This run uses the IHP SG13G2 PDK with a modified .lib file. The gates' delay, capacitance and power values were changed, so the results differ from those of the original IHP SG13G2. The other PDK files (.lef, .gds, wire RC) are unchanged.

`src/rtl/alu_seq_pkg.sv`:
```
// Shared definitions for the ALU/register-file sequencer.
// Holds instruction class codes, instruction field bit positions, the FSM state
// encoding and the datapath mux/opcode defaults used by the decoder and the top.
package alu_seq_pkg;

  // Instruction class, bits [31:30]
  typedef enum logic [1:0] {
    CLS_LDI = 2'b00,
    CLS_ALU = 2'b01,
    CLS_RD  = 2'b10,
    CLS_NOP = 2'b11
  } cls_e;

  // Field bit positions; imm overlaps the low part of op (LDI only)
  localparam int CLS_MSB  = 31;
  localparam int CLS_LSB  = 30;
  localparam int DEST_MSB = 29;
  localparam int DEST_LSB = 26;
  localparam int ADRA_MSB = 25;
  localparam int ADRA_LSB = 22;
  localparam int ADRB_MSB = 21;
  localparam int ADRB_LSB = 18;
  localparam int OP_MSB   = 17;
  localparam int OP_LSB   = 10;
  localparam int IMM_MSB  = 15;
  localparam int IMM_LSB  = 0;

  typedef enum logic [1:0] {
    ST_IDLE  = 2'd0,
    ST_ISSUE = 2'd1,
    ST_WAIT  = 2'd2,
    ST_WB    = 2'd3
  } state_e;

  // Must match the datapath's write-source mux and ALU opcode decode
  localparam logic [1:0] IMM_SEL_DEF   = 2'b00;
  localparam logic [1:0] ALU_SEL_DEF   = 2'b01;
  localparam logic [7:0] OP_PASS_A_DEF = 8'h00;

endpackage

```
`src/rtl/alu_seq_decode.sv`:
```
// Purpose : combinational field extraction and class flags for one micro-instruction.
// Latency : none (pure combinational); no backpressure, the caller selects the source word.
// Ports   : instr (32b) in; dest/adr_a/adr_b (4b), op (8b), imm (16b), is_ldi/is_alu/is_rd out.
module alu_seq_decode
  import alu_seq_pkg::*;
(
  input  logic [31:0] instr,
  output logic [3:0]  dest,
  output logic [3:0]  adr_a,
  output logic [3:0]  adr_b,
  output logic [7:0]  op,
  output logic [15:0] imm,
  output logic        is_ldi,
  output logic        is_alu,
  output logic        is_rd
);

  cls_e cls;

  always_comb begin
    cls    = cls_e'(instr[CLS_MSB:CLS_LSB]);
    dest   = instr[DEST_MSB:DEST_LSB];
    adr_a  = instr[ADRA_MSB:ADRA_LSB];
    adr_b  = instr[ADRB_MSB:ADRB_LSB];
    op     = instr[OP_MSB:OP_LSB];
    imm    = instr[IMM_MSB:IMM_LSB];
    is_ldi = (cls == CLS_LDI);
    is_alu = (cls == CLS_ALU);
    is_rd  = (cls == CLS_RD);
  end

endmodule

```
`src/rtl/alu_reg_sequencer.sv`:
```
// Purpose : sequences micro-instructions into ALU/register-file datapath controls, handles result/write-back.
// Latency : LDI 2, ALU 3+N, RD 2+N cycles accept-to-ready (N = cycles waiting for datapath valid_o).
// Backpressure: instr_ready_o is high only in IDLE; a stalled datapath is bounded by TIMEOUT, which sets sticky err_o.
// Ports   : clk, a_reset_l (sync, active-low); instr_i/instr_valid_i/instr_ready_o host side;
//           data_in, mux_sel, seg_reg, adr_reg_a, adr_reg_b, op_in, we, valid_o, data_o datapath side;
//           result_o/result_valid_o read-data return; err_o timeout flag.
module alu_reg_sequencer
  import alu_seq_pkg::*;
#(
  parameter int         TIMEOUT   = 16,
  parameter logic [1:0] IMM_SEL   = IMM_SEL_DEF,
  parameter logic [1:0] ALU_SEL   = ALU_SEL_DEF,
  parameter logic [7:0] OP_PASS_A = OP_PASS_A_DEF
) (
  input  logic        clk,
  input  logic        a_reset_l,
  input  logic [31:0] instr_i,
  input  logic        instr_valid_i,
  output logic        instr_ready_o,
  output logic [15:0] data_in,
  output logic [1:0]  mux_sel,
  output logic [3:0]  seg_reg,
  output logic [3:0]  adr_reg_a,
  output logic [3:0]  adr_reg_b,
  output logic [7:0]  op_in,
  output logic        we,
  input  logic        valid_o,
  input  logic [15:0] data_o,
  output logic [15:0] result_o,
  output logic        result_valid_o,
  output logic        err_o
);

  localparam int CW = (TIMEOUT > 1) ? $clog2(TIMEOUT) : 1;
  localparam logic [CW-1:0] CNT_LAST = CW'(TIMEOUT - 1);

  state_e       state_q, state_d;
  logic [31:0]  instr_q, instr_d;
  logic [CW-1:0] cnt_q, cnt_d;
  logic [15:0]  data_in_q, data_in_d;
  logic [1:0]   mux_sel_q, mux_sel_d;
  logic [3:0]   seg_reg_q, seg_reg_d;
  logic [3:0]   adr_a_q, adr_a_d;
  logic [3:0]   adr_b_q, adr_b_d;
  logic [7:0]   op_q, op_d;
  logic         we_q, we_d;
  logic [15:0]  result_q, result_d;
  logic         result_vld_q, result_vld_d;
  logic         err_q, err_d;

  // Outputs are registered, so the decode that drives the ISSUE cycle must act
  // on the incoming word at the accept edge; afterwards the latched copy is used.
  logic [31:0] dec_src;
  logic [3:0]  dec_dest, dec_adr_a, dec_adr_b;
  logic [7:0]  dec_op;
  logic [15:0] dec_imm;
  logic        dec_ldi, dec_alu, dec_rd;

  assign dec_src = (state_q == ST_IDLE) ? instr_i : instr_q;

  alu_seq_decode u_decode (
    .instr  (dec_src),
    .dest   (dec_dest),
    .adr_a  (dec_adr_a),
    .adr_b  (dec_adr_b),
    .op     (dec_op),
    .imm    (dec_imm),
    .is_ldi (dec_ldi),
    .is_alu (dec_alu),
    .is_rd  (dec_rd)
  );

  assign instr_ready_o  = (state_q == ST_IDLE) && a_reset_l;
  assign data_in        = data_in_q;
  assign mux_sel        = mux_sel_q;
  assign seg_reg        = seg_reg_q;
  assign adr_reg_a      = adr_a_q;
  assign adr_reg_b      = adr_b_q;
  assign op_in          = op_q;
  // Gate with reset so a WB/LDI cycle interrupted by reset never writes
  assign we             = we_q && a_reset_l;
  assign result_o       = result_q;
  assign result_valid_o = result_vld_q;
  assign err_o          = err_q;

  always_comb begin
    state_d      = state_q;
    instr_d      = instr_q;
    cnt_d        = cnt_q;
    data_in_d    = data_in_q;
    mux_sel_d    = mux_sel_q;
    seg_reg_d    = seg_reg_q;
    adr_a_d      = adr_a_q;
    adr_b_d      = adr_b_q;
    op_d         = op_q;
    we_d         = 1'b0;
    result_d     = result_q;
    result_vld_d = 1'b0;
    err_d        = err_q;

    case (state_q)
      ST_IDLE: begin
        if (instr_valid_i && instr_ready_o) begin
          instr_d = instr_i;
          state_d = ST_ISSUE;
          // Load the controls that become visible during ISSUE
          if (dec_ldi) begin
            data_in_d = dec_imm;
            mux_sel_d = IMM_SEL;
            seg_reg_d = dec_dest;
            we_d      = 1'b1;
          end else if (dec_alu) begin
            adr_a_d   = dec_adr_a;
            adr_b_d   = dec_adr_b;
            op_d      = dec_op;
            seg_reg_d = dec_dest;
          end else if (dec_rd) begin
            adr_a_d   = dec_adr_a;
            op_d      = OP_PASS_A;
          end
        end
      end

      ST_ISSUE: begin
        if (dec_alu || dec_rd) begin
          state_d = ST_WAIT;
          cnt_d   = '0;
        end else begin
          state_d = ST_IDLE;
        end
      end

      ST_WAIT: begin
        // valid_o takes priority over an expiring timeout
        if (valid_o) begin
          if (dec_alu) begin
            state_d   = ST_WB;
            mux_sel_d = ALU_SEL;
            seg_reg_d = dec_dest;
            we_d      = 1'b1;
          end else begin
            result_d     = data_o;
            result_vld_d = 1'b1;
            state_d      = ST_IDLE;
          end
        end else if (cnt_q == CNT_LAST) begin
          err_d   = 1'b1;
          state_d = ST_IDLE;
        end else begin
          cnt_d = cnt_q + CW'(1);
        end
      end

      ST_WB: begin
        state_d = ST_IDLE;
      end

      default: begin
        state_d = ST_IDLE;
      end
    endcase
  end

  always_ff @(posedge clk) begin
    if (!a_reset_l) begin
      state_q      <= ST_IDLE;
      instr_q      <= '0;
      cnt_q        <= '0;
      data_in_q    <= '0;
      mux_sel_q    <= '0;
      seg_reg_q    <= '0;
      adr_a_q      <= '0;
      adr_b_q      <= '0;
      op_q         <= '0;
      we_q         <= 1'b0;
      result_q     <= '0;
      result_vld_q <= 1'b0;
      err_q        <= 1'b0;
    end else begin
      state_q      <= state_d;
      instr_q      <= instr_d;
      cnt_q        <= cnt_d;
      data_in_q    <= data_in_d;
      mux_sel_q    <= mux_sel_d;
      seg_reg_q    <= seg_reg_d;
      adr_a_q      <= adr_a_d;
      adr_b_q      <= adr_b_d;
      op_q         <= op_d;
      we_q         <= we_d;
      result_q     <= result_d;
      result_vld_q <= result_vld_d;
      err_q        <= err_d;
    end
  end

endmodule
```
`config.mk`:
```
export PLATFORM = ihp-sg13g2
export DESIGN_NAME = alu_reg_sequencer
export DESIGN_NICKNAME = d
export VERILOG_FILES = /design/src/rtl/alu_seq_pkg.sv /design/src/rtl/alu_seq_decode.sv /design/src/rtl/alu_reg_sequencer.sv
export SDC_FILE = /design/constraint.sdc
export NUM_CORES = 1
export LEC_CHECK = 0
export BUFFER_PORTS_ARGS = -buffer_cell sg13g2_buf_4
export CAP_MARGIN = 40
export CORE_MARGIN = 24
export CORE_UTILIZATION = 25
export CTS_CLUSTER_SIZE = 5
export DETAILED_ROUTE_END_ITERATION = 10
export LIB_FILES = /design/modified/sg13g2_stdcell_typ_1p20V_25C.lib
export PLACE_DENSITY_LB_ADDON = 0.15
export SLEW_MARGIN = 20
export SYNTH_ARGS = -nofsm -noshare
export SYNTH_HDL_FRONTEND = slang
export SYNTH_HIERARCHICAL = 1
export SYNTH_SLANG_ARGS = --single-unit
```
`constraint.sdc`:
```
create_clock -name clk -period 3.5 [get_ports clk]
set_input_delay 0.35 -clock clk [delete_from_list [all_inputs] [get_ports clk]]
set_output_delay 0.35 -clock clk [all_outputs]
set_load 0.03 [all_outputs]
```
`ihp-sg13g2_excerpts/config.mk`:
```
# Excerpt of ihp-sg13g2/config.mk
# The design's config.mk overrides what is set with ?=.
export DONT_USE_CELLS += \
sg13g2_lgcp_1 \
sg13g2_sighold \
sg13g2_slgcp_1 \
sg13g2_dfrbp_2
export IO_PLACER_V ?= Metal2
export IO_PLACER_H ?= Metal3
export CORE_MARGIN ?= 17.5
export PLACE_DENSITY ?= 0.65
export MIN_ROUTING_LAYER    ?= Metal2
export MAX_ROUTING_LAYER    ?= Metal5
```
`ihp-sg13g2_excerpts/tech.lef`:
```
# Excerpt of ihp-sg13g2/lef/sg13g2_tech.lef
LAYER Metal1
  TYPE ROUTING ;
  DIRECTION HORIZONTAL ;
  PITCH 0.42 ;
  WIDTH 0.16 ;
END Metal1
LAYER Metal2
  TYPE ROUTING ;
  DIRECTION VERTICAL ;
  PITCH 0.48 ;
  WIDTH 0.20 ;
END Metal2
LAYER Metal3
  TYPE ROUTING ;
  DIRECTION HORIZONTAL ;
  PITCH 0.42 ;
  WIDTH 0.20 ;
END Metal3
LAYER Metal4
  TYPE ROUTING ;
  DIRECTION VERTICAL ;
  PITCH 0.48 ;
  WIDTH 0.20 ;
END Metal4
LAYER Metal5
  TYPE ROUTING ;
  DIRECTION HORIZONTAL ;
  PITCH 0.42 ;
  WIDTH 0.20 ;
END Metal5
# Excerpt of ihp-sg13g2/lef/sg13g2_stdcell.lef
SITE CoreSite
  CLASS CORE ;
  SIZE 0.48 BY 3.78 ;
END CoreSite
```
`ihp-sg13g2_excerpts/setRC.tcl`:
```
# Excerpt of ihp-sg13g2/setRC.tcl
# Resistance in kohm and capacitance in pF, per um of wire. Final timing uses extracted values instead.
set_layer_rc -layer Metal2 -resistance 2.53519E-03 -capacitance 1.69121E-04
set_layer_rc -layer Metal3 -resistance 1.54329E-03 -capacitance 1.82832E-04
set_layer_rc -layer Metal4 -resistance 6.31424E-04 -capacitance 1.66454E-04
set_layer_rc -layer Metal5 -resistance 6.84051E-04 -capacitance 8.57431E-05
set_wire_rc -signal -resistance 2.07259E-03 -capacitance 1.73072E-04
set_wire_rc -clock -resistance 2.48603E-03 -capacitance 1.44812E-04
```
`ihp-sg13g2_excerpts/modified/cells.lib`:
```
/* modified .lib (not the original values) */
/* An excerpt, not the whole library; the values are the modified ones that the flow read. Cells:
   for some kinds of gate, the type with the most instances after synthesis of run 1. Some cells of
   the worst setup path after synthesis of run 1 are included. Some of that path's arcs have their
   delay table, with only the index points near the path's slews and loads. Of an arc's conditions,
   only those that set its delay on the path are kept. Further tables are examples, with their first
   few index points only. Everything else is left out. */
/* /design/modified/sg13g2_stdcell_typ_1p20V_25C.lib (modified) */
library (sg13g2_stdcell_typ_1p20V_25C) {
  delay_model : table_lookup;
  capacitive_load_unit (1,pf);
  leakage_power_unit : "1pW";
  time_unit : "1ns";
  voltage_unit : "1V";
  nom_voltage : 1.2;
  power_lut_template (POWER_7x7ds1) {
    variable_1 : input_transition_time;
    variable_2 : total_output_net_capacitance;
  }
  lu_table_template (TIMING_DELAY_7x7ds1) {
    variable_1 : input_net_transition;
    variable_2 : total_output_net_capacitance;
  }
  power_lut_template (passive_POWER_7x1ds1) {
    variable_1 : input_transition_time;
  }
  cell (sg13g2_a21oi_1) {
    area : 9.072;
    cell_leakage_power : 101.885;
    pin (Y) {
      direction : "output";
      function : "!((A1*A2)+B1)";
      timing () {
        related_pin : "A2";
        timing_sense : negative_unate;
        timing_type : combinational;
        cell_fall (TIMING_DELAY_7x7ds1) {
          index_1 ("0.0186, 0.0966, 0.174");
          index_2 ("0.001, 0.0234, 0.039");
          values ( \
            "0.0279849, 0.0884755, 0.129442", \
            "0.0464161, 0.112373, 0.153679", \
            "0.0585318, 0.133071, 0.17604" \
          );
        }
      }
    }
    pin (A1) {
      direction : "input";
      capacitance : 0.002381;
    }
    pin (A2) {
      direction : "input";
      capacitance : 0.0024091;
    }
    pin (B1) {
      direction : "input";
      capacitance : 0.00227385;
    }
  }
  cell (sg13g2_and2_1) {
    area : 9.072;
    cell_leakage_power : 149.995;
    pin (X) {
      direction : "output";
      function : "(A*B)";
      timing () {
        related_pin : "A";
        timing_sense : positive_unate;
        timing_type : combinational;
        cell_rise (TIMING_DELAY_7x7ds1) {
          index_1 ("0.0186, 0.0966, 0.174");
          index_2 ("0.001, 0.0234, 0.039");
          values ( \
            "0.0483972, 0.0986099, 0.130513", \
            "0.0718957, 0.122819, 0.154667", \
            "0.087316, 0.138842, 0.170855" \
          );
        }
      }
    }
    pin (A) {
      direction : "input";
      capacitance : 0.00239001;
    }
    pin (B) {
      direction : "input";
      capacitance : 0.00238395;
    }
  }
  cell (sg13g2_buf_1) {
    area : 7.2576;
    cell_leakage_power : 110.317;
    pin (X) {
      direction : "output";
      function : "A";
      timing () {
        related_pin : "A";
        timing_sense : positive_unate;
        timing_type : combinational;
        cell_rise (TIMING_DELAY_7x7ds1) {
          index_1 ("0.0186, 0.0966, 0.174");
          index_2 ("0.039, 0.0648, 0.108");
          values ( \
            "0.179547, 0.260825, 0.396595", \
            "0.217949, 0.2991, 0.435077", \
            "0.242208, 0.323495, 0.459291" \
          );
        }
      }
    }
    pin (A) {
      direction : "input";
      capacitance : 0.00174281;
    }
  }
  cell (sg13g2_dfrbpq_1) {
    area : 48.9888;
    cell_leakage_power : 377.782;
    pin (Q) {
      direction : "output";
      function : "IQ";
      timing () {
        related_pin : "CLK";
        timing_sense : non_unate;
        timing_type : rising_edge;
        cell_fall (TIMING_DELAY_7x7ds1) {
          index_1 ("0.0186, 0.0966");
          index_2 ("0.001, 0.0234, 0.039");
          values ( \
            "0.157371, 0.2133, 0.248606", \
            "0.195732, 0.25179, 0.287235" \
          );
        }
      }
    }
    pin (CLK) {
      direction : "input";
      capacitance : 0.0026035;
      internal_power () {
        rise_power (passive_POWER_7x1ds1) {
          index_1 ("0.0186, 0.0966, 0.174");
          values ( \
            "0.0100526, 0.00970106, 0.00972508" \
          );
        }
      }
    }
    pin (D) {
      direction : "input";
      capacitance : 0.00133444;
    }
    pin (RESET_B) {
      direction : "input";
      capacitance : 0.00478146;
    }
    ff (IQ,IQN) {
      clear : "RESET_B'";
      clocked_on : "CLK";
      next_state : "D";
    }
  }
  cell (sg13g2_inv_1) {
    area : 5.4432;
    cell_leakage_power : 54.1828;
    pin (Y) {
      direction : "output";
      function : "!(A)";
      timing () {
        related_pin : "A";
        timing_sense : negative_unate;
        timing_type : combinational;
        cell_fall (TIMING_DELAY_7x7ds1) {
          index_1 ("0.0186, 0.0966");
          index_2 ("0.001, 0.0234");
          values ( \
            "0.019685, 0.0714267", \
            "0.0392874, 0.116671" \
          );
        }
      }
    }
    pin (A) {
      direction : "input";
      capacitance : 0.00275275;
    }
  }
  cell (sg13g2_mux2_1) {
    area : 18.144;
    cell_leakage_power : 167.511;
    pin (X) {
      direction : "output";
      function : "(!S*A0)+(S*A1)";
      timing () {
        related_pin : "S";
        timing_sense : positive_unate;
        timing_type : combinational;
        when : "(!A0 * A1)";
        cell_rise (TIMING_DELAY_7x7ds1) {
          index_1 ("0.174, 0.3294");
          index_2 ("0.001, 0.0234");
          values ( \
            "0.112106, 0.170307", \
            "0.140477, 0.200665" \
          );
        }
      }
      internal_power () {
        related_pin : "S";
        rise_power (POWER_7x7ds1) {
          index_1 ("0.0186, 0.0966");
          index_2 ("0.001, 0.0234, 0.039");
          values ( \
            "0.00499222, 0.00520155, 0.00521668", \
            "0.00494199, 0.0051407, 0.00517282" \
          );
        }
      }
    }
    pin (A0) {
      direction : "input";
      capacitance : 0.00219663;
    }
    pin (A1) {
      direction : "input";
      capacitance : 0.00227884;
    }
    pin (S) {
      direction : "input";
      capacitance : 0.00398974;
    }
  }
  cell (sg13g2_nand2_1) {
    area : 7.2576;
    cell_leakage_power : 66.6214;
    pin (Y) {
      direction : "output";
      function : "!(A*B)";
      internal_power () {
        related_pin : "B";
        rise_power (POWER_7x7ds1) {
          index_1 ("0.0186, 0.0966");
          index_2 ("0.001, 0.0234");
          values ( \
            "0.00120843, 0.00129983", \
            "0.00111393, 0.0012155" \
          );
        }
      }
    }
    pin (A) {
      direction : "input";
      capacitance : 0.00320338;
    }
    pin (B) {
      direction : "input";
      capacitance : 0.00330571;
    }
  }
  cell (sg13g2_nand2b_1) {
    area : 9.072;
    pin (Y) {
      direction : "output";
      function : "!(!A_N*B)";
      timing () {
        related_pin : "A_N";
        timing_sense : positive_unate;
        timing_type : combinational;
        cell_rise (TIMING_DELAY_7x7ds1) {
          index_1 ("0.0186, 0.0966, 0.174");
          index_2 ("0.001, 0.0234");
          values ( \
            "0.0349002, 0.0787672", \
            "0.0572455, 0.101495", \
            "0.0713383, 0.115992" \
          );
        }
      }
    }
    pin (A_N) {
      direction : "input";
      capacitance : 0.00248882;
    }
    pin (B) {
      direction : "input";
      capacitance : 0.00335816;
    }
  }
  cell (sg13g2_nor2b_1) {
    area : 9.072;
    cell_leakage_power : 149.797;
    pin (Y) {
      direction : "output";
      function : "!(A+!B_N)";
    }
    pin (A) {
      direction : "input";
      capacitance : 0.00289425;
    }
    pin (B_N) {
      direction : "input";
      capacitance : 0.00224327;
    }
  }
  cell (sg13g2_nor4_2) {
    area : 21.7728;
    pin (Y) {
      direction : "output";
      function : "!(A+B+C+D)";
      timing () {
        related_pin : "B";
        timing_sense : negative_unate;
        timing_type : combinational;
        cell_rise (TIMING_DELAY_7x7ds1) {
          index_1 ("0.0186, 0.0966");
          index_2 ("0.001, 0.0468");
          values ( \
            "0.105338, 0.377397", \
            "0.130454, 0.403829" \
          );
        }
      }
    }
    pin (A) {
      direction : "input";
      capacitance : 0.00570129;
    }
    pin (B) {
      direction : "input";
      capacitance : 0.00565999;
    }
    pin (C) {
      direction : "input";
      capacitance : 0.00561534;
    }
    pin (D) {
      direction : "input";
      capacitance : 0.00547863;
    }
  }
  cell (sg13g2_o21ai_1) {
    area : 9.072;
    cell_leakage_power : 70.9184;
    pin (Y) {
      direction : "output";
      function : "!((A1+A2)*B1)";
      timing () {
        related_pin : "A1";
        timing_sense : negative_unate;
        timing_type : combinational;
        cell_rise (TIMING_DELAY_7x7ds1) {
          index_1 ("0.0186, 0.0966");
          index_2 ("0.001, 0.0234");
          values ( \
            "0.0741941, 0.248226", \
            "0.105837, 0.284196" \
          );
        }
      }
    }
    pin (A1) {
      direction : "input";
      capacitance : 0.00323669;
    }
    pin (A2) {
      direction : "input";
      capacitance : 0.00320698;
    }
    pin (B1) {
      direction : "input";
      capacitance : 0.00308124;
    }
  }
  cell (sg13g2_or2_1) {
    area : 9.072;
    cell_leakage_power : 117.193;
    pin (X) {
      direction : "output";
      function : "(A+B)";
      timing () {
        related_pin : "A";
        timing_sense : positive_unate;
        timing_type : combinational;
        cell_rise (TIMING_DELAY_7x7ds1) {
          index_1 ("0.0186, 0.0966");
          index_2 ("0.001, 0.0234");
          values ( \
            "0.0394567, 0.0856387", \
            "0.0654713, 0.11202" \
          );
        }
      }
    }
    pin (A) {
      direction : "input";
      capacitance : 0.0017775;
    }
    pin (B) {
      direction : "input";
      capacitance : 0.00165393;
    }
  }
  cell (sg13g2_tiehi) {
    area : 7.2576;
    cell_leakage_power : 57.4854;
    pin (L_HI) {
      direction : "output";
      function : "1";
    }
  }
}
```
Results with the modified .lib:
== After elaboration in Yosys (flattened, before gate mapping) ==
Index checks and enable logic that the tools add are counted.
Operators by class
  add/sub/neg operators: 1
  eq/ne operators: 14
  multiplexer cells: 31
  bitwise logic cells: 3
  reduce and logical (&&, ||, !) cells: 20
Operators with widths (count)
  4-bit two-way mux: 9
  32-bit two-way mux: 1
  2-bit two-way mux: 9
  8-bit two-way mux: 2
  4-bit case mux with 2 select lines: 2
  3-bit AND reduction: 5
  2-bit != test, second input constant: 6
  4-bit AND reduction: 3
  2-bit case mux with 4 select lines: 1
  2-bit equality test, second input constant: 3
  2-bit nonzero test: 3
  1-bit two-way mux: 5
  5-bit AND reduction: 1
  4-bit by 1-bit adder with 4-bit output, second input constant: 1
  2-bit by 1-bit equality test with 1-bit output, second input constant: 2
  4-bit equality test, second input constant: 1
  2-bit zero test: 2
  2-bit case mux with 2 select lines: 1
  2-bit AND reduction: 2
  1-bit logical AND: 3
  3-bit != test, second input constant: 1
  1-bit NOT: 3
  2-bit by 1-bit != test with 1-bit output, second input constant: 1
  1-bit case mux with 2 select lines: 1
  1-bit logical OR: 1
Storage, ports and cells
  bits in registers: 95
  input bits: 52
  output and inout port bits: 58

== Longest topological paths before layout ==
Gate-level depths: netlist of run 1.
  depth in word-level cells: 7
  mapped depth: 13
  gate-level depth less buffers: 7

== Cells and area by module ==
Netlist of run 1, hierarchy kept.
Modules (own cells, without submodules)
  alu_reg_sequencer: instances 1, cells an instance 485, area each 8311.8 um^2, seq. area each 4604.9 um^2
  alu_seq_decode: instances 1, cells an instance 39, area each 286.7 um^2, seq. area each 0.0 um^2

== Worst setup path after synthesis of run 1 ==
No wires, ideal clock.
  kind: register -> register
  start point: register state_q[1]
  end point: register adr_b_q[2] (netlist: adr_reg_b[2])
  arrival time: 1.536 ns
  data required time: 3.378 ns
  path slack: 1.842 ns
  cell stages (with the launch flop): 13
  cells stage by stage: dfrbpq_1 -> buf_16 -> nor2_1 -> buf_2 -> buf_1 -> mux2_1 -> nor2b_1 -> buf_2 -> inv_1 -> nor4_2 -> buf_8 -> nand2b_1 -> a21oi_1
On the way
  elaborated cells on any way between the ends: 8
  classes of those cells: eq/ne (1); mux (1); bitwise (1); reduce/logical (5)
RTL lines
  start, declared: RTL line alu_reg_sequencer.sv:37  | state_e state_q, state_d;
  start signal, assigned: RTL line alu_reg_sequencer.sv:180  | state_q <= state_d;
  2-bit zero test: RTL line alu_reg_sequencer.sv:59  | assign dec_src = (state_q == ST_IDLE) ? instr_i : instr_q;
  32-bit two-way mux: RTL line alu_reg_sequencer.sv:59
  named net dec_src[30]: RTL line alu_reg_sequencer.sv:53  | logic [31:0] dec_src;
  2-bit by 1-bit equality test with 1-bit output: RTL line alu_seq_decode.sv:28  | is_alu = (cls == CLS_ALU);
  named net dec_alu: RTL line alu_reg_sequencer.sv:57  | logic dec_ldi, dec_alu, dec_rd;
  4-bit AND reduction (no line)
  end signal, assigned: RTL line alu_reg_sequencer.sv:187  | adr_b_q <= adr_b_d;
  end, declared: RTL line alu_reg_sequencer.sv:44  | logic [3:0] adr_b_q, adr_b_d;
The timed path passes the listed nets, and every way through them passes these cells.
A chain may end at the register's enable or synchronous reset.

== Worst setup path after layout of run 1 ==
  start point: register state_q[1]
  end point: register result_q[6] (netlist: result_o[6])
On the way
  word-level cells in the longest chain between the ends: 5
  elaborated cells on any way between the ends: 6
  classes of those cells: eq/ne (2); mux (1); bitwise (1); reduce/logical (2)
Ends and longest elaborated chain
  2-bit zero test: RTL line alu_reg_sequencer.sv:59
  32-bit two-way mux: RTL line alu_reg_sequencer.sv:59
  named net dec_src[30]: RTL line alu_reg_sequencer.sv:53
  2-bit by 1-bit equality test with 1-bit output: RTL line alu_seq_decode.sv:28
  named net dec_alu: RTL line alu_reg_sequencer.sv:57
  1-bit NOT (no line)
  3-bit AND reduction (no line)
  end signal, assigned: RTL line alu_reg_sequencer.sv:190  | result_q <= result_d;
  end, declared: RTL line alu_reg_sequencer.sv:47  | logic [15:0] result_q, result_d;
The timed path passes the listed nets, and every way through them passes these cells.

== Cells and area after synthesis of run 1, for the excerpt's cell types ==
Cells by type
  nand2_1: count 123, total area 892.7 um^2
  dfrbpq_1: count 94, total area 4604.9 um^2
  buf_1: count 58, total area 420.9 um^2
  o21ai_1: count 53, total area 480.8 um^2
  a21oi_1: count 39, total area 353.8 um^2
  mux2_1: count 36, total area 653.2 um^2
  nand2b_1: count 21, total area 190.5 um^2
  inv_1: count 14, total area 76.2 um^2
  and2_1: count 11, total area 99.8 um^2
  nor2b_1: count 7, total area 63.5 um^2
  nor4_2: count 2, total area 43.5 um^2
  or2_1: count 2, total area 18.1 um^2
  tiehi: count 1, total area 7.3 um^2
  other types (14): count 63, total area 693.1 um^2
  total: count 524, total area 8598.4 um^2

== Cell delays on the worst setup path before layout of run 1 ==
No wires, ideal clock.
Launch
  kind: register -> register
  clock arrival at the launching flip-flop: 0.0000 ns
Arc by arc
  dfrbpq_1: arc CLK to Q, transitions rise to fall, slew at the input 0.0000 ns, fanout 1, load capacitance 0.0129 pF, arc delay 0.1779 ns
  buf_16: arc A to X, transitions fall to fall, slew at the input 0.0496 ns, fanout 8, load capacitance 0.0214 pF, arc delay 0.0921 ns
  nor2_1: arc A to Y, transitions fall to rise, slew at the input 0.0238 ns, fanout 1, load capacitance 0.0020 pF, arc delay 0.0492 ns
  buf_2: arc A to X, transitions rise to rise, slew at the input 0.0373 ns, fanout 7, load capacitance 0.0208 pF, arc delay 0.1079 ns
  buf_1: arc A to X, transitions rise to rise, slew at the input 0.0611 ns, fanout 10, load capacitance 0.0397 pF, arc delay 0.2026 ns
  mux2_1: arc S to X, transitions rise to rise, slew at the input 0.1914 ns, fanout 3, load capacitance 0.0082 pF, arc delay 0.1341 ns
  nor2b_1: arc B_N to Y, transitions rise to rise, slew at the input 0.0417 ns, fanout 1, load capacitance 0.0020 pF, arc delay 0.0871 ns
  buf_2: arc A to X, transitions rise to rise, slew at the input 0.0402 ns, fanout 7, load capacitance 0.0248 pF, arc delay 0.1165 ns
  inv_1: arc A to Y, transitions rise to fall, slew at the input 0.0699 ns, fanout 1, load capacitance 0.0057 pF, arc delay 0.0469 ns
  nor4_2: arc B to Y, transitions fall to rise, slew at the input 0.0331 ns, fanout 7, load capacitance 0.0273 pF, arc delay 0.2665 ns
  buf_8: arc A to X, transitions rise to rise, slew at the input 0.2840 ns, fanout 10, load capacitance 0.0331 pF, arc delay 0.1775 ns
  nand2b_1: arc A_N to Y, transitions rise to rise, slew at the input 0.0471 ns, fanout 1, load capacitance 0.0024 pF, arc delay 0.0459 ns
  a21oi_1: arc A2 to Y, transitions rise to fall, slew at the input 0.0289 ns, fanout 1, load capacitance 0.0013 pF, arc delay 0.0314 ns
End of the path
  arrival time: 1.5356 ns
  data required time: 3.3778 ns
  path slack: 1.8421 ns

Results with the modified .lib:
==> impl_metrics.env, run 1 <==
export IMPL_portBuffers=108
export IMPL_worstHoldPathType="in -> reg"
export IMPL_worstPathMaxFanout=8
export IMPL_start_util_pct=25.58
export IMPL_grt_pass1_vias=4033
export IMPL_tightest_slew_ns=0.3520
export IMPL_num_vias=3687
export IMPL_top_register="instr_q"
export IMPL_drive_gt1_share_pct=18.03
export IMPL_outcome="finished, violations left"
export IMPL_ant_nets=0
export IMPL_largest_reg_flops=32
export IMPL_violations="max-fanout violations"
export IMPL_ys_types=27
export IMPL_reg2reg_depth=9
export IMPL_fmaxAchievable_mhz=522.8
export IMPL_worst_ep_required_time_ns=3.69
export IMPL_power_static_leakage_nw=1427
export IMPL_relSlewSlack_pct=85.96
export IMPL_coreArea_sq_mm=0.03362
export IMPL_diodes=0
export IMPL_route_metal4_wl_um=126
export IMPL_syn_mean_instance_area_sq_um=16.41
export IMPL_grt_pass1_wl_um=27560
export IMPL_rsz0062_at_grt="false"
export IMPL_holdPathStages=3
export IMPL_grt_max_degree=17
export IMPL_cts_resized=0
export IMPL_cp_start_kind="flop"
export IMPL_final_max_slew_viol_count=0
export IMPL_h_tree_depth=4
export IMPL_crit_arrival_ns=2.10
export IMPL_postCtsSetupBuffers=0
export IMPL_ys_flop_type="dfrbpq_1"
export IMPL_wl_per_cell_um=25.89
export IMPL_finalHoldViolations=0
export IMPL_peakVddDrop_v=0.004115
export IMPL_drv_cap=0
export IMPL_fin_nets=762
export IMPL_pwr_density_cell_mw_per_mm2=229.4
export IMPL_wl_metal3_um=9272
export IMPL_ys_seq_elements=94
export IMPL_finalCriticalPeriod_ns=1.913
export IMPL_min_period_over_period_pct=54.65
export IMPL_finClkSkew_ns=0.008924
export IMPL_critPathKind="reg -> reg"
export IMPL_drt_iter0_markers=93
export IMPL_end_kind="flop"
export IMPL_clock_sinks=94
export IMPL_wl_um=18380
export IMPL_yosysSeqAreaShare_pct=53.56
export IMPL_multi_input_area_sq_mm=0.003177
export IMPL_dr_max_layer_used="Metal4"
export IMPL_drv_fanout=1
export IMPL_ctsHoldBuffers=0
export IMPL_ys_warn_count=4
export IMPL_die_area_sq_mm=0.05450
export IMPL_syn_area_sq_mm=0.008598
export IMPL_area_growth_syn_to_layout_pct=30.37
export IMPL_clkTransAtPathRegs_ns=0.03
export IMPL_io_pins=110
export IMPL_root_buffer="buf_8"
export IMPL_row_count=48
export IMPL_die_h_um=233.5
export IMPL_hold_worst_slack_ns=0.1881
export IMPL_finalWeightedCongestion=0.5532
export IMPL_hpwl_um=15120
export IMPL_fillers=2226
export IMPL_finalSetupTns_ns=0
export IMPL_die_x_um=233.5
export IMPL_clockBufferDepth=2
export IMPL_grt_remaining_overflow=0
export IMPL_insertion_delay_ns=0.31
export IMPL_cts_tree="built"
export IMPL_post_route_drc_count=0
export IMPL_cts_buffers=17
export IMPL_taps=0
export IMPL_grt_total_usage_pct=4.591
export IMPL_metal2_length_um=8980
export IMPL_vias_per_cell=5.193
export IMPL_setup_viol=0
export IMPL_power_mw=2.572
export IMPL_dr_pass1_iters=4
export IMPL_antenna_found_initial=0
export IMPL_seqCellArea_sq_mm=0.004605
export IMPL_synthCells=524
placed cells by master, fill, tap and decap left out:
master | Yosys | final
tiehi | 1 | 94
and2_1 | 11 | 11
and3_1 | 1 | 1
nor4_2 | 2 | 2
a21o_1 | 2 | 2
nand3_1 | 24 | 24
buf_8 | 4 | 1
nor2_1 | 6 | 6
a221oi_1 | 1 | 1
or2_1 | 2 | 2
nand4_1 | 2 | 2
nand2_1 | 123 | 123
nor2b_1 | 7 | 7
a21oi_1 | 39 | 39
nand2b_1 | 21 | 21
inv_1 | 14 | 16
dfrbpq_1 | 94 | 94
buf_1 | 58 | 46
mux2_1 | 36 | 36
nor4_1 | 1 | 1
nor3_1 | 2 | 2
buf_4 | 2 | 108
nor3_2 | 1 | 1
tielo | 1 | 1
o21ai_1 | 53 | 53
buf_16 | 1 | 16
synthesized netlist by cell type, drive strengths merged (2+ instances only):
cell type | instances | area share, %
nor2b | 7 | 0.74
a21o | 2 | 0.30
nand3 | 24 | 2.5
buf | 80 | 8.4
nor4 | 3 | 0.63
and2 | 11 | 1.2
nor2 | 6 | 0.51
or2 | 2 | 0.21
dfrbpq | 94 | 54
nand2 | 123 | 10
mux2 | 36 | 7.6
inv | 14 | 0.89
nand2b | 21 | 2.2
o21ai | 53 | 5.6
nand4 | 2 | 0.25
nor3 | 3 | 0.40
a21oi | 39 | 4.1
worst paths after layout:
path	start	end	slack, ns
setup / recovery	state_q[1]	result_o[6]	1.59
hold / removal	data_o[4]	result_o[4]	0.19
setup reg to reg	state_q[1]	result_o[6]	1.59
hold reg to reg	data_in[7]	data_in[7]	0.27
per-stage QoR:
| stage | worst slack (ns) | util, % | instances | cell area [sq um] |
|---|---|---|---|---|
| final | 1.587 | 33.34 | 710 | 11210 |
| after global routing | 1.340 | 33.34 | 710 | 11210 |
| after CTS | 1.550 | 33.34 | 710 | 11210 |
| after detailed placement | 1.554 | 31.08 | 691 | 10450 |
| after global placement | 1.601 | 31.08 | 691 | 10450 |
| after floorplan | 1.842 | - | 617 | 9273 |
area by class of cell:
class	count	share of cell area, %
Clock buffer	17	6.685
Inverter	14	0.6798
Tie cell	95	6.151
Clock inverter	2	0.09712
Sequential cell	94	41.08
Multi-Input combinational cell	334	28.34
Timing Repair Buffer	154	16.96
cells by family (layout without fill, tap and decap cells):
group,Yosys count,count (layout),synth area share (%)
and+or+nand+nor,203,203,19.18
AOI/OAI and AO/OA,95,95,10.17
DFF,94,94,53.56
buffers and inverters,94,187,9.327
muxes,36,36,7.597
other,2,95,0.1688
power breakdown:
group / internal (mW) / switching (mW)
clock network: 0.588 / 0.299
registers: 1.40 / 0.0202
logic: 0.105 / 0.162
total: 2.09 / 0.481
worst max-delay path: stages (launching register included):
cell      delay [ns]
dfrbpq_1        0.24
nor2_1          0.28
mux2_1          0.20
nor2b_1         0.14
nor3_2          0.23
buf_1           0.21
buf_1           0.19
buf_1           0.21
nand2b_1        0.07
a21oi_1         0.04
per-layer routing:
| layer | global-route usage (%) | up-vias |
|---|---|---|
| Metal3 | 8.354 | 16 |
| Metal4 | 0.07187 | 0 |
| Metal1 | - | 2035 |
| Metal2 | 10.09 | 1636 |
| Metal5 | 0 | - |
Note: power is estimated with default switching activity, not from simulation.
==> run 2, diff against run 1 <==
==> constraint.sdc (replaced) <==
create_clock -name clk -period 1.6 [get_ports clk]
set_input_delay 0.16 -clock clk [delete_from_list [all_inputs] [get_ports clk]]
set_output_delay 0.16 -clock clk [all_outputs]
set_load 0.03 [all_outputs]
Results with the modified .lib:
==> run 2 against run 1 <==
  * The run still ends with max-fanout violations unresolved
  * Power is 120% higher
  * Critical path type unchanged
  * Combinational power is 140% higher
  * Clock skew is 0.0042 ns lower
  * Clock power is 120% higher
  * Sequential power is 120% higher
  * Clock-buffer cell count stayed put
  * Cell area is 6.5% higher
  * Die area stayed put
==> impl_metrics.env, run 2 (same netlist as run 1, synthesis figures left out) <==
export IMPL_vias_per_cell=5.079
export IMPL_min_period_over_period_pct=92.98
export IMPL_root_buffer="buf_8"
export IMPL_use_metal2_pct=10.69
export IMPL_busiest_layer="Metal2"
export IMPL_placed_area_sq_mm=0.01049
export IMPL_num_vias=3845
export IMPL_layout_common_cells="nand2_1 (123), buf_4 (108), dfrbpq_1 (94), tiehi (94), o21ai_1 (53)"
export IMPL_die_h_um=233.5
export IMPL_setup_slack_ns=0.1122
export IMPL_reg2reg_from="state_q[1]"
export IMPL_wl_um=18790
export IMPL_grt_max_degree=17
export IMPL_pwr_density_cell_mw_per_mm2=476.5
export IMPL_largest_reg_flops=32
export IMPL_peakVddDrop_v=0.008562
export IMPL_dp_slack_ns=0.09306
export IMPL_cp_slowest_stage_delay_ns=0.25
export IMPL_stdcell_area_sq_mm=0.01194
export IMPL_area_growth_syn_to_layout_pct=38.87
export IMPL_cts_buffers=17
export IMPL_metal3_usage_pct=8.373
export IMPL_fin_nets=809
export IMPL_start_util_pct=25.58
export IMPL_worstHoldPathType="in -> reg"
export IMPL_antenna_found_initial=0
export IMPL_reg2reg_depth=8
export IMPL_finClkSkew_ns=0.004693
export IMPL_worstPathMaxFanout=5
export IMPL_relSlewSlack_pct=89.28
export IMPL_fillers=2188
export IMPL_setup_viol=0
export IMPL_row_count=48
export IMPL_power_mw=5.690
export IMPL_drv_cap=0
export IMPL_finalWeightedCongestion=0.5459
export IMPL_hpwl_um=15370
export IMPL_diodes=0
export IMPL_final_max_slew_viol_count=0
export IMPL_path_cells="nor2_1 > mux2_1 > nor2b_1 > buf_1 > nand3_1 > o21ai_1 > nor2b_1 > mux2_1"
export IMPL_cp_start_kind="flop"
export IMPL_taps=0
export IMPL_coreArea_sq_mm=0.03362
export IMPL_violations="max-fanout violations"
export IMPL_grt_pass1_vias=4144
export IMPL_post_route_drc_count=0
export IMPL_io_pins=110
export IMPL_insertion_delay_ns=0.31
export IMPL_drt_iter0_markers=109
export IMPL_top_register="instr_q"
export IMPL_cts_tree="built"
export IMPL_fmaxAchievable_mhz=672.2
export IMPL_clkTransAtPathRegs_ns=0.03
export IMPL_finalSetupTns_ns=0
export IMPL_cp_slowest_cell="nor2b_1"
export IMPL_die_area_sq_mm=0.05450
export IMPL_finalCriticalPeriod_ns=1.488
export IMPL_ant_nets=0
export IMPL_holdPathEnd="instr_q[31]"
export IMPL_postCtsSetupBuffers=0
export IMPL_drive_gt1_share_pct=17.57
export IMPL_end_kind="flop"
export IMPL_drv_fanout=1
export IMPL_power_static_leakage_nw=1395
export IMPL_crit_arrival_ns=1.68
export IMPL_portBuffers=108
export IMPL_worst_ep_required_time_ns=1.79
export IMPL_grt_remaining_overflow=0
export IMPL_h_tree_depth=4
export IMPL_timing_rr_end="seg_reg[1]"
export IMPL_wl_per_cell_um=24.82
export IMPL_grt_total_usage_pct=4.715
export IMPL_critPathKind="reg -> reg"
export IMPL_outcome="finished, violations left"
export IMPL_holdPathStages=3
export IMPL_grt_use_metal4_pct=0
export IMPL_rsz0062_at_grt="false"
export IMPL_hold_start="instr_i[31]"
export IMPL_finalHoldViolations=0
export IMPL_clockBufferDepth=2
export IMPL_grt_pass1_wl_um=28430
export IMPL_clock_sinks=94
export IMPL_die_x_um=233.5
export IMPL_dr_pass1_iters=4
export IMPL_tightest_slew_ns=0.2687
export IMPL_ff2ff_setup_slack_ns=0.11
export IMPL_final_common_cell="nand2_1"
==> run 2: cell types whose count changed in the layout (fill, tap and decap cells not counted), sizes merged <==
cell,delta
dlygate4sd3,+42
buf,+5
==> run 2: critical path, delay by kind of cell, from the launching register on <==
kind | cells | cell delay [ns]
AND/OR/NAND/NOR | 4 | 0.61
AO/OA/AOI/OAI | 1 | 0.05
buffers and inverters | 1 | 0.18
flip-flops | 1 | 0.18
multiplexers | 2 | 0.35
==> run 2: area by class of cell <==
type | count | area (sq um) | share of cell area (%)
timing repair buffer | 201 | 2633 | 22.05
inverter | 14 | 76.20 | 0.6382
clock inverter | 2 | 10.89 | 0.09117
clock buffer | 17 | 749.3 | 6.276
sequential | 94 | 4605 | 38.57
tie | 95 | 689.5 | 5.774
multi-input combinational | 334 | 3177 | 26.61
==> run 2: how the worst max path moves through the flow <==
stage,start,endpoint,slack [ns],cells after the start
finish,state_q[1],seg_reg[1],0.11,8
global route,state_q[1],seg_reg[1],0.0001,8
detailed placement,state_q[1],op_in[6],0.09,7
CTS,state_q[1],adr_reg_b[3],0.08,7
global placement,state_q[1],op_in[5],0.13,7
floorplan,state_q[1],adr_reg_b[2],0.03,12
==> run 2: layer usage <==
layer	up-vias	routed length, um
Metal3	12	9257
Metal1	2128	-
Metal4	0	51
Metal2	1705	9483
Metal5	-	0
==> run 2: timing repair <==
action,CTS,global route
endpoints found under the hold margin,38,4
hold buffers,38,4
setup endpoints to repair,0,13
gates resized for setup,0,1
==> run 2: metrics by stage <==
| step | util [%] | hold WS [ns] | cells |
|---|---|---|---|
| 6_report | 35.52 | 0.02344 | 757 |
| 5_1_grt | 35.52 | 0.006132 | 757 |
| 4_1_cts | 35.32 | 0.0009404 | 753 |
| 3_5_place_dp | 31.21 | 0.2588 | 696 |
| 3_3_place_gp | 31.21 | 0.2569 | 696 |
| 2_1_floorplan | - | 0.2372 | 617 |
==> run 2: power by group <==
| group | switching, mW | internal (mW) |
|---|---|---|
| sequential | 0.0422 | 3.06 |
| clock | 0.655 | 1.29 |
| combinational | 0.367 | 0.283 |
==> run 3, diff against run 2 <==
--- a/config.mk
+++ b/config.mk
@@ -7,6 +7,7 @@
 export LEC_CHECK = 0
 export BUFFER_PORTS_ARGS = -buffer_cell sg13g2_buf_4
 export CAP_MARGIN = 40
+export CORE_ASPECT_RATIO = 0.7
 export CORE_MARGIN = 24
 export CORE_UTILIZATION = 25
 export CTS_CLUSTER_SIZE = 5
Results with the modified .lib:
==> run 3 against run 2 <==
  * The flow still finishes with violations (max-fanout violations)
  * Sequential power about the same
  * Power about the same
  * Critical path type unchanged
  * Utilization down 0.069 points
  * Critical path depth unchanged
  * Clock-buffer cell count unchanged
  * Hold slack better by 0.0016 ns
  * Sequential share of layout area up 0.26 points
  * Register-to-register slack better by 0.07 ns
  * Flip-flop and latch count unchanged
  * Global-route usage up 0.051 points
  * Non-clock buffer count down 5
==> impl_metrics.env, run 3 (same netlist as run 1, synthesis figures left out) <==
export IMPL_peakVddDrop_v=0.006207
export IMPL_insertion_delay_ns=0.31
export IMPL_top_register="instr_q"
export IMPL_start_util_pct=25.70
export IMPL_post_route_drc_count=0
export IMPL_final_max_slew_viol_count=0
export IMPL_io_pins=110
export IMPL_placed_area_sq_mm=0.01051
export IMPL_dr_pass1_iters=4
export IMPL_cts_buffers=17
export IMPL_fmaxAchievable_mhz=704.6
export IMPL_end_kind="flop"
export IMPL_hold_worst_slack_ns=0.02504
export IMPL_comb_power_share_pct=11.5
export IMPL_antenna_found_initial=0
export IMPL_grt_pass1_wl_um=29550
export IMPL_setup_viol=0
export IMPL_clock_sinks=94
export IMPL_area_growth_syn_to_layout_pct=37.94
export IMPL_finalSetupTns_ns=0
export IMPL_p_sw_mw=1.066
export IMPL_largest_reg_flops=32
export IMPL_outcome="finished, violations left"
export IMPL_worstPathMaxFanout=8
export IMPL_worstHoldPathType="in -> reg"
export IMPL_finalHoldViolations=0
export IMPL_clkTransAtPathRegs_ns=0.03
export IMPL_taps=0
export IMPL_die_h_um=203.2
export IMPL_wl_um=18920
export IMPL_pwr_share_seq_pct=54.4
export IMPL_grt_remaining_overflow=0
export IMPL_p_int_mw=4.621
export IMPL_critPathKind="reg -> reg"
export IMPL_cts_tree="built"
export IMPL_rsz0062_at_grt="false"
export IMPL_grt_total_usage_pct=4.766
export IMPL_p_clk_share_pct=34.1
export IMPL_drv_fanout=1
export IMPL_relSlewSlack_pct=91.06
export IMPL_min_period_over_period_pct=88.71
export IMPL_power_static_leakage_nw=1389
export IMPL_finalWeightedCongestion=0.5025
export IMPL_drt_iter0_markers=114
export IMPL_root_buffer="buf_8"
export IMPL_fin_nets=804
export IMPL_die_x_um=269.7
export IMPL_hpwl_um=15300
export IMPL_coreArea_sq_mm=0.03346
export IMPL_die_area_sq_mm=0.05479
export IMPL_diodes=0
export IMPL_violations="max-fanout violations"
export IMPL_layout_common_cells="nand2_1 (123), buf_4 (108), dfrbpq_1 (94), tiehi (94), o21ai_1 (53)"
export IMPL_startpoint="state_q[0]"
export IMPL_switching_share_pct=18.74
export IMPL_crit_arrival_ns=1.59
export IMPL_row_count=40
export IMPL_drv_cap=0
export IMPL_h_tree_depth=4
export IMPL_ant_nets=0
export IMPL_power_mw=5.688
export IMPL_final_common_cell="nand2_1"
export IMPL_cp_start_kind="flop"
export IMPL_wl_per_cell_um=25.16
export IMPL_hold_start="instr_i[19]"
export IMPL_num_vias=3776
export IMPL_clockBufferDepth=2
export IMPL_drive_gt1_share_pct=18.75
export IMPL_vias_per_cell=5.021
export IMPL_reg2reg_from="state_q[0]"
export IMPL_tightest_slew_ns=0.2242
export IMPL_worst_ep_required_time_ns=1.77
export IMPL_pwr_density_cell_mw_per_mm2=479.6
export IMPL_grt_max_degree=17
export IMPL_finClkSkew_ns=0.004061
export IMPL_finalCriticalPeriod_ns=1.419
export IMPL_portBuffers=108
export IMPL_stdcell_area_sq_mm=0.01186
export IMPL_grt_pass1_vias=4272
export IMPL_utilization_pct=35.45
## run 3: changes by cell type in the layout (fill, tap and decap cells not counted), sizes merged
cell | previous run | this run
dlygate4sd3 | 42 | 35
buf | 176 | 178
## run 3: path summary, 6_finish.rpt
check                     end  slack [ns]  cells after the start
setup / recovery     op_in[1]        0.18                      8
setup reg to reg     op_in[1]        0.18                      8
hold reg to reg    data_in[4]        0.26                      2
hold / removal    instr_q[19]        0.03                      3
## run 3: layout make-up
type                    count  area, sq um
clock buffers              17        749.3
clock inverters             2        10.89
fillers                  2177        21600
inverters                  14        76.20
multi-input cells         334         3186
flip-flops and latches     94         4605
tie cells                  95        689.5
repair buffers            196         2544
## run 3: power by group through the flow
stage	sequential [mW]	combinational, mW	clock, mW
after floorplan	3.17	0.390	0
after global placement	3.13	0.610	0
after detailed placement	3.13	0.613	0
after CTS	3.10	0.659	2.02
after global routing	3.11	0.736	2.10
final	3.10	0.653	1.94
## run 3: worst max-delay path, cell delays in order, from the launching register on
cell and delay [ns]:
dfrbpq_1 0.18, nor2_1 0.16, mux2_1 0.15, nor2b_2 0.20, inv_1 0.08, nor4_2 0.20
buf_2 0.22, nand2_1 0.06, o21ai_1 0.04
## run 3: per-stage QoR
stage                     setup WS (ns)  cells
final                            0.1807    752
after global routing            0.01307    752
after CTS                       0.05358    749
after detailed placement      -0.001723    698
after global placement          0.08776    698
after floorplan                 0.02651    617
## run 3: routing by layer
layer	share of wire [%]	global-route usage (%)	wire length, um
Metal4	0.053	0	10
Metal2	54	11.09	10260
Metal5	0	0	0
Metal3	46	8.237	8655
## run 3: repair_timing
action,4_1_cts,5_1_grt
hold endpoints to repair,32,3
cloned,0,0
hold buffers,32,3
setup buffers,0,0
endpoints found under the setup margin,2,28
resized for setup,1,5
